$ cat src/rtl/result_writeback_unit_pkg.sv
// Shared definitions for the result writeback path: drain FSM state codes and default widths
// so the wrapper top can instantiate with matching DATA_W/BATCH.
package result_writeback_unit_pkg;

   localparam int unsigned WB_DATA_W = 16;
   localparam int unsigned WB_DEPTH  = 4;
   localparam int unsigned WB_ADDR_W = 8;
   localparam int unsigned WB_BATCH  = 4;

   typedef enum logic {
      WB_IDLE  = 1'b0,
      WB_ISSUE = 1'b1
   } wb_state_e;

endpackage

$ cat src/rtl/result_writeback_unit_sync_fifo.sv
// Synchronous FIFO with registered full/empty derived from the occupancy count.
// A push into a full FIFO is ignored even if a pop happens on the same edge.
module sync_fifo #(
   parameter int unsigned DATA_W = 16,
   parameter int unsigned DEPTH  = 4,
   localparam int unsigned PTR_W = $clog2(DEPTH),
   localparam int unsigned CNT_W = $clog2(DEPTH) + 1
) (
   input  logic              clk_i,
   input  logic              rst_i,
   input  logic              push_i,
   input  logic [DATA_W-1:0] data_i,
   input  logic              pop_i,
   output logic [DATA_W-1:0] head_o,
   output logic [CNT_W-1:0]  count_o,
   output logic              full_o,
   output logic              empty_o
);

   logic [DATA_W-1:0] mem_q [DEPTH];
   logic [DATA_W-1:0] mem_d [DEPTH];
   logic [PTR_W-1:0]  wptr_q, wptr_d, rptr_q, rptr_d;
   logic [CNT_W-1:0]  count_q, count_d;
   logic              full_q, full_d, empty_q, empty_d;
   logic              push_ok, pop_ok;

   assign push_ok = push_i && !full_q;
   assign pop_ok  = pop_i && !empty_q;

   always_comb begin
      mem_d   = mem_q;
      wptr_d  = wptr_q;
      rptr_d  = rptr_q;
      count_d = count_q;
      if (push_ok) begin
         mem_d[wptr_q] = data_i;
         wptr_d        = wptr_q + PTR_W'(1);
      end
      if (pop_ok) begin
         rptr_d = rptr_q + PTR_W'(1);
      end
      if (push_ok && !pop_ok) begin
         count_d = count_q + CNT_W'(1);
      end else if (!push_ok && pop_ok) begin
         count_d = count_q - CNT_W'(1);
      end
      full_d  = (count_d == CNT_W'(DEPTH));
      empty_d = (count_d == '0);
   end

   always_ff @(posedge clk_i) begin
      if (rst_i) begin
         wptr_q  <= '0;
         rptr_q  <= '0;
         count_q <= '0;
         full_q  <= 1'b0;
         empty_q <= 1'b1;
      end else begin
         wptr_q  <= wptr_d;
         rptr_q  <= rptr_d;
         count_q <= count_d;
         full_q  <= full_d;
         empty_q <= empty_d;
      end
   end

   // Storage needs no reset; occupancy alone decides what is valid.
   always_ff @(posedge clk_i) begin
      mem_q <= mem_d;
   end

   assign head_o  = mem_q[rptr_q];
   assign count_o = count_q;
   assign full_o  = full_q;
   assign empty_o = empty_q;

endmodule

$ cat src/rtl/result_writeback_unit.sv
// Buffers per-pass results and drains them to result memory over a req/ack port with an
// auto-incrementing address, batch-complete pulse and sticky overflow flag.
module result_writeback_unit
   import result_writeback_unit_pkg::*;
#(
   parameter int unsigned DATA_W = WB_DATA_W,
   parameter int unsigned DEPTH  = WB_DEPTH,
   parameter int unsigned ADDR_W = WB_ADDR_W,
   parameter int unsigned BATCH  = WB_BATCH
) (
   input  logic                   clk,
   input  logic                   rst,
   input  logic                   wr_req,
   input  logic [DATA_W-1:0]      wr_data,
   output logic                   full,
   output logic                   empty,
   output logic [$clog2(DEPTH):0] count,
   output logic                   mem_wr,
   output logic [ADDR_W-1:0]      mem_addr,
   output logic [DATA_W-1:0]      mem_data,
   input  logic                   mem_ack,
   output logic                   batch_done,
   output logic                   overflow
);

   localparam int unsigned BAT_W = $clog2(BATCH + 1);

   wb_state_e         state_q, state_d;
   logic [ADDR_W-1:0] addr_q, addr_d;
   logic [DATA_W-1:0] data_q, data_d;
   logic [BAT_W-1:0]  bcnt_q, bcnt_d;
   logic              bdone_q, bdone_d;
   logic              ovf_q, ovf_d;
   logic              pop;
   logic [DATA_W-1:0] fifo_head;
   logic              fifo_full, fifo_empty;

   assign pop = (state_q == WB_ISSUE) && mem_ack;

   sync_fifo #(
      .DATA_W(DATA_W),
      .DEPTH (DEPTH)
   ) u_fifo (
      .clk_i  (clk),
      .rst_i  (rst),
      .push_i (wr_req),
      .data_i (wr_data),
      .pop_i  (pop),
      .head_o (fifo_head),
      .count_o(count),
      .full_o (fifo_full),
      .empty_o(fifo_empty)
   );

   always_comb begin
      state_d = state_q;
      addr_d  = addr_q;
      data_d  = data_q;
      bcnt_d  = bcnt_q;
      bdone_d = 1'b0;
      ovf_d   = ovf_q | (wr_req & fifo_full);
      unique case (state_q)
         WB_IDLE: begin
            if (!fifo_empty) begin
               state_d = WB_ISSUE;
               data_d  = fifo_head;
            end
         end
         WB_ISSUE: begin
            if (mem_ack) begin
               state_d = WB_IDLE;
               addr_d  = addr_q + ADDR_W'(1);
               if (bcnt_q == BAT_W'(BATCH - 1)) begin
                  bcnt_d  = '0;
                  bdone_d = 1'b1;
               end else begin
                  bcnt_d = bcnt_q + BAT_W'(1);
               end
            end
         end
      endcase
   end

   always_ff @(posedge clk) begin
      if (rst) begin
         state_q <= WB_IDLE;
         addr_q  <= '0;
         data_q  <= '0;
         bcnt_q  <= '0;
         bdone_q <= 1'b0;
         ovf_q   <= 1'b0;
      end else begin
         state_q <= state_d;
         addr_q  <= addr_d;
         data_q  <= data_d;
         bcnt_q  <= bcnt_d;
         bdone_q <= bdone_d;
         ovf_q   <= ovf_d;
      end
   end

   assign mem_wr     = (state_q == WB_ISSUE);
   assign mem_addr   = addr_q;
   assign mem_data   = data_q;
   assign batch_done = bdone_q;
   assign overflow   = ovf_q;
   assign full       = fifo_full;
   assign empty      = fifo_empty;

endmodule

$ cat config.mk
export PLATFORM = ihp-sg13g2
export DESIGN_NAME = result_writeback_unit
export DESIGN_NICKNAME = d
export VERILOG_FILES = /design/src/rtl/result_writeback_unit_pkg.sv /design/src/rtl/result_writeback_unit_sync_fifo.sv /design/src/rtl/result_writeback_unit.sv
export SDC_FILE = /design/constraint.sdc
export NUM_CORES = 1
export LEC_CHECK = 0
export ABC_AREA = 1
export BUFFER_PORTS_ARGS = -buffer_cell sg13g2_buf_1
export CAP_MARGIN = 20
export CORE_MARGIN = 20
export CORE_UTILIZATION = 30
export CTS_BUF_LIST = sg13g2_buf_8
export CTS_CLUSTER_SIZE = 4
export DETAILED_ROUTE_END_ITERATION = 10
export RECOVER_POWER = 100
export SLEW_MARGIN = 25
export SYNTH_ARGS = -nofsm -noshare
export SYNTH_HDL_FRONTEND = slang
export SYNTH_SLANG_ARGS = --single-unit
$ cat constraint.sdc
create_clock -name clk -period 1.39 [get_ports clk]
set_clock_uncertainty 0.15 [all_clocks]
set_input_delay 0.278 -clock clk [delete_from_list [all_inputs] [get_ports clk]]
set_output_delay 0.278 -clock clk [all_outputs]
set_load 0.01 [all_outputs]
==> impl_metrics.yaml, run 1 <==
run_status:
  status: "finished, violations left"
  failed_checks: "max-fanout violations"
routing:
  drc: 0
  drt_first_pass_iters: 4
  routed_via_density: 5.085
  drt-initial-drc-count: 111
  drt-total-wl_um: 14060
  routedWlPerCell_um: 20.71
  vias: 3453
  ant_nets: 0
clock_tree:
  clockBufferDepth: 2
  cts_resized: 0
  cts_tree: "built"
  cts_buffers: 17
  cts.root.buffer_cell: "buf_8"
  cts_setup_buffers: 0
  clkTransAtPathRegs_ns: 0.03
  cts_htree_levels: 4
  hold_buffers: 0
  cts.sinks: 103
  clk_latency_ns: 0.23
critical_path:
  reg2reg_depth: 5
  required_ns: 1.34
  r2r-end: "u_fifo.mem_q[63]"
  worstPathArrival_ns: 1.20
  crit_path_max_fanout: 8
  crit_type: "reg -> reg"
  cp-start-kind: "register"
  critPathCaptureType: "register"
  r2r_start: "u_fifo.full_o"
  r2r_slack_ns: 0.14
yosys:
  netlist_instances: 487
  syn_area_um2: 8393
  avgSynthCellArea_um2: 17.23
  synth-seq-cells: 103
  ys_seq_area_share_pct: 60.12
  synth.distinct_cells: 25
  synth_warnings: 1
floorplan:
  die_w_um: 207.3
  start_util_pct: 30.91
  taps: 0
  fp.dieH_um: 207.3
  rows: 43
  core_area_um2: 27150
  io_pins: 52
  dieArea_um2: 42960
global_routing:
  grt_max_degree: 17
  antenna_found_initial: 0
  grt_pass1_vias: 3720
  gr-total-overflow: 0
  grt_usage_pct: 4.639
  grt_pass1_wl_um: 22640
sta:
  slew_violations: 0
  fmax_ghz: 0.8012
  finalHoldViolations: 0
  setup_tns_ns: 0
  min_period_over_period_pct: 89.79
  worst_slew_pin_slew_ns: 0.3252
  max-slew-margin-rel_pct: 87.03
  min_period_ns: 1.248
  setup_viol: 0
  fanout_violations: 1
  rsz0062_at_grt: "no"
min_path:
  holdPathStages: 1
  hp-class: "reg -> reg"
  min-delay-start: "bcnt_q[2]"
  hold_end: "batch_done"
place:
  placedCellCount: 653
  gp_congestion: 0.4770
  place_area_um2: 9674
  dp_hpwl_um: 11100
  port_buffers: 51
finish:
  fin_area_um2: 10030
  nets: 692
  fin_cells: 679
  seq_area_um2: 5046
  final_util_pct: 36.94
  multi_input_area_um2: 2836
  n_antenna_cell: 0
  area_growth_pct: 19.50
  n_fill_cell: 1741
  drive_gt1_share_pct: 5.302
power:
  vdd_drop_max_mv: 22.53
  power.leakage_nw: 1106
  p_per_area_nw_per_um2: 781.3
  power_mw: 7.837
run:
  cap_violations: 0
-- layer usage --
layer / GRT usage, % / vias to the layer above / wire length (um)
Metal1: - / 1972 / -
Metal2: 10.62 / 1452 / 7166
Metal3: 8.172 / 26 / 6797
Metal4: 0 / 3 / 88
Metal5: 0 / - / 7
-- Yosys cell counts --
library cell  count  share of area [%]
nor2b_2           5               0.76
buf_1            13                1.1
buf_2            13                1.4
nor2_1           22                1.9
nor3_1           14                1.5
a22oi_1          16                2.1
nor3_2            1               0.19
a21oi_1          34                3.7
nor2b_1           2               0.22
tiehi             1              0.086
nand2_2           6               0.78
nand2_1          76                6.6
nand2b_2          2               0.35
and3_1            2               0.30
and2_1            1               0.11
mux2_1           16                3.5
nand3_1          10                1.1
nor2_2            2               0.26
o21ai_1          82                8.9
dfrbpq_1        103                 60
inv_4             1               0.13
inv_1            47                3.0
xnor2_1           1               0.17
inv_2             1              0.086
nand2b_1         16                1.7
-- worst max-delay path by stage --
stage / start / endpoint / slack (ns)
4_1_cts: u_fifo.full_o / u_fifo.mem_q[36] / 0.15
5_1_grt: mem_wr / u_fifo.empty_o / 0.007
2_1_floorplan: mem_ack / u_fifo.empty_o / 0.29
6_report: u_fifo.full_o / u_fifo.mem_q[63] / 0.14
3_5_place_dp: mem_ack / u_fifo.empty_o / 0.05
3_3_place_gp: mem_ack / u_fifo.empty_o / 0.08
-- area by class of cell --
class / instances / area share (%)
tie cells: 103 / 7.453
inverters: 49 / 2.713
multi-input cells: 308 / 28.27
flip-flops and latches: 103 / 50.31
repair buffers: 90 / 6.766
clock inverters: 9 / 0.4884
clock buffers: 17 / 3.998
-- placed cells by master, fill, tap and decap left out, types with 18 or more instances in the layout --
master,synthesis,routed
a21oi_1,34,34
buf_1,13,84
buf_8,0,18
dfrbpq_1,103,103
inv_1,47,57
nand2_1,76,78
nor2_1,22,22
o21ai_1,82,82
tiehi,1,103
-- critical path: stages (launching register included) --
cell	delay [ns]
dfrbpq_1	0.20
nand2b_2	0.16
nor2_2	0.09
nand2_1	0.22
buf_1	0.18
o21ai_1	0.11
-- flip-flops by register name, summed over array words and instances, names as in the netlist --
signal and flops:
u_fifo.full_o 1, batch_done 1, u_fifo.empty_o 1, overflow 1
u_fifo.wptr_q 2, u_fifo.rptr_q 2, mem_wr 1, u_fifo.mem_q 64
mem_addr 8, bcnt_q 3, mem_data 16, u_fifo.count_o 3
-- cells by family after synthesis --
| group | Yosys count | share of synthesized area (%) |
|---|---|---|
| mux | 16 | 3.459 |
| simple gates | 159 | 15.76 |
| buf+inv | 75 | 5.794 |
| flops | 103 | 60.12 |
| other cells | 1 | 0.08647 |
| xor+xnor | 1 | 0.1729 |
| compound gates | 132 | 14.61 |
-- per-stage QoR --
stage	setup WS, ns	hold slack, ns
after floorplan	0.2941	0.08333
after global placement	0.07994	0.08979
after detailed placement	0.05024	0.09151
after CTS	0.1505	0.1019
after global routing	0.007309	0.1135
final	0.1419	0.1002
-- where the power goes --
group	total [mW]	internal (mW)	switching [mW]
logic	1.02	0.463	0.555
clock network	1.63	0.911	0.722
registers	5.19	4.95	0.236
total	7.84	6.32	1.51
No activity file was read; power rests on OpenSTA's default activity.
==> inputs of run 2 (changes only) <==
- ABC_AREA: 1 -> 0
- CTS_BUF_LIST: sg13g2_buf_8 -> default
==> impl_metrics.yaml, run 2 <==
floorplan:
  dieArea_um2: 42160
  io_pins: 52
  fp.dieH_um: 205.3
  start_util_pct: 30.56
  rows: 43
  die_w_um: 205.3
  core_area_um2: 26840
  taps: 0
finish:
  mostFrequentLayoutCells: "dfrbpq_1, tiehi, buf_1"
  nets: 526
  n_antenna_cell: 0
  drive_gt1_share_pct: 8.577
  area_growth_pct: 24.20
  top_register: "u_fifo.mem_q"
  final_util_pct: 37.95
  fin_cells: 513
  largest_reg_flops: 64
  fin_area_um2: 10190
sta:
  worst_slew_pin_slew_ns: 0.2391
  rsz0062_at_grt: "no"
  fmax_ghz: 0.8085
  fanout_violations: 1
  min_period_over_period_pct: 88.98
  setup_tns_ns: 0
  fin_ws_ns: 0.1531
  slew_violations: 0
  setup_viol: 0
  min_period_ns: 1.237
  max-slew-margin-rel_pct: 90.46
  finalHoldViolations: 0
  holdWs_ns: 0.05583
routing:
  drt_first_pass_iters: 4
  routed_via_density: 5.257
  drt-total-wl_um: 13610
  routedWlPerCell_um: 26.54
  ant_nets: 0
  drc: 0
  vias: 2697
  drt-initial-drc-count: 103
clock_tree:
  cts.sinks: 103
  cts_resized: 0
  clkTransAtPathRegs_ns: 0.03
  hold_buffers: 0
  clockBufferDepth: 2
  cts_htree_levels: 4
  clk_latency_ns: 0.30
  cts.root.buffer_cell: "buf_8"
  cts_tree: "built"
  cts_buffers: 17
  cts_setup_buffers: 0
yosys:
  yosysTopAreaCell: "dfrbpq_1"
  ys_seq_area_share_pct: 61.53
  avgSynthCellArea_um2: 25.71
  syn_area_um2: 8201
  netlist_top_cells_count: "dfrbpq_1, mux2_1, nor2_1"
  synth_warnings: 1
  synth_top_flop_cell: "dfrbpq_1"
  synth-seq-cells: 103
  ys_top_cells_by_area: "dfrbpq_1, mux2_1, mux4_1"
  yosysTopAreaCellShare_pct: 61.53
  netlist_instances: 319
  synth.distinct_cells: 33
  synth.most_common_cell: "dfrbpq_1"
place:
  dp_hpwl_um: 10490
  post-place-ws_ns: 0.03749
  gp_congestion: 0.5018
  port_buffers: 51
  placedCellCount: 487
  place_area_um2: 9422
critical_path:
  crit_path_end: "u_fifo.mem_q[29]"
  worstPathArrival_ns: 1.27
  r2r-end: "u_fifo.mem_q[29]"
  r2r_start: "u_fifo.full_o"
  required_ns: 1.42
  cp-start-kind: "register"
  critPathCaptureType: "register"
  crit_start: "u_fifo.full_o"
  r2r_slack_ns: 0.15
  reg2reg_depth: 4
  crit_path_max_fanout: 7
  crit_type: "reg -> reg"
global_routing:
  gr-total-overflow: 0
  grt_usage_pct: 4.547
  antenna_found_initial: 0
  grt_pass1_wl_um: 21170
  grt_max_degree: 17
  grt_pass1_vias: 3120
power:
  p_per_area_nw_per_um2: 856.3
  switching_share_pct: 16.42
  p_sw_mw: 1.432
  power_mw: 8.723
  power.leakage_nw: 1103
  p_int_mw: 7.289
  comb_power_share_pct: 9.8
  clkPwrFrac_pct: 29.9
  vdd_drop_max_mv: 12.18
  seqPwrFrac_pct: 60.4
run_status:
  failed_checks: "max-fanout violations"
  status: "finished, violations left"
run:
  cap_violations: 0
min_path:
  hp-class: "in -> reg"
==> run 2: cell count changes in the layout (fill, tap and decap cells not counted), moves of 16 or more <==
cell     change
o21ai_1     -81
mux2_1      +38
buf_16      +16
inv_1       -27
nand2_1     -73
a21oi_1     -29
mux4_1      +16
==> run 2: layout make-up <==
class	instances	area, um^2
multi-input cells	178	2816
inverters	21	114.3
fillers	1624	16650
flip-flops and latches	103	5046
clock buffers	17	749.3
clock inverters	9	48.99
tie cells	103	747.5
repair buffers	82	664.1
==> run 2: cell families after synthesis <==
logic type / after synthesis / share of synthesized area, %
AND/OR/NAND/NOR: 57 / 6.527
XOR/XNOR: 15 / 2.655
flip-flops: 103 / 61.53
other: 1 / 0.08850
buffers and inverters: 37 / 3.828
AO/OA/AOI/OAI: 24 / 3.068
multiplexers: 82 / 22.30
==> run 2: per-layer routing <==
metal,track usage [%],wire length (um)
Metal2,11.07,7414
Metal5,0,0
Metal4,0.04263,113
Metal3,7.476,6086
==> run 2: critical path, stage by stage, from the launching register on <==
cell and delay (ns):
dfrbpq_1 0.21, nand2b_1 0.17, nor3_1 0.20, buf_2 0.21
mux2_1 0.19
==> run 2: worst min-delay path by stage <==
stage / start / endpoint / slack (ns) / depth (start not counted)
floorplan: bcnt_q[2] / bcnt_q[2] / 0.10 / 2
global placement: bcnt_q[2] / bcnt_q[2] / 0.12 / 2
detailed placement: bcnt_q[2] / bcnt_q[2] / 0.13 / 2
CTS: rst / u_fifo.rptr_q[1] / 0.03 / 2
global route: wr_data[6] / u_fifo.mem_q[54] / 0.04 / 2
finish: wr_req / overflow / 0.06 / 3
==> run 2: power groups by stage <==
| stage | clock (mW) | combinational, mW | sequential [mW] |
|---|---|---|---|
| 6_report | 2.61 | 0.853 | 5.26 |
| 3_5_place_dp | 0 | 0.863 | 5.31 |
| 5_1_grt | 2.78 | 0.937 | 5.33 |
| 3_3_place_gp | 0 | 0.842 | 5.28 |
| 2_1_floorplan | 0 | 0.665 | 5.22 |
| 4_1_cts | 2.67 | 0.871 | 5.27 |
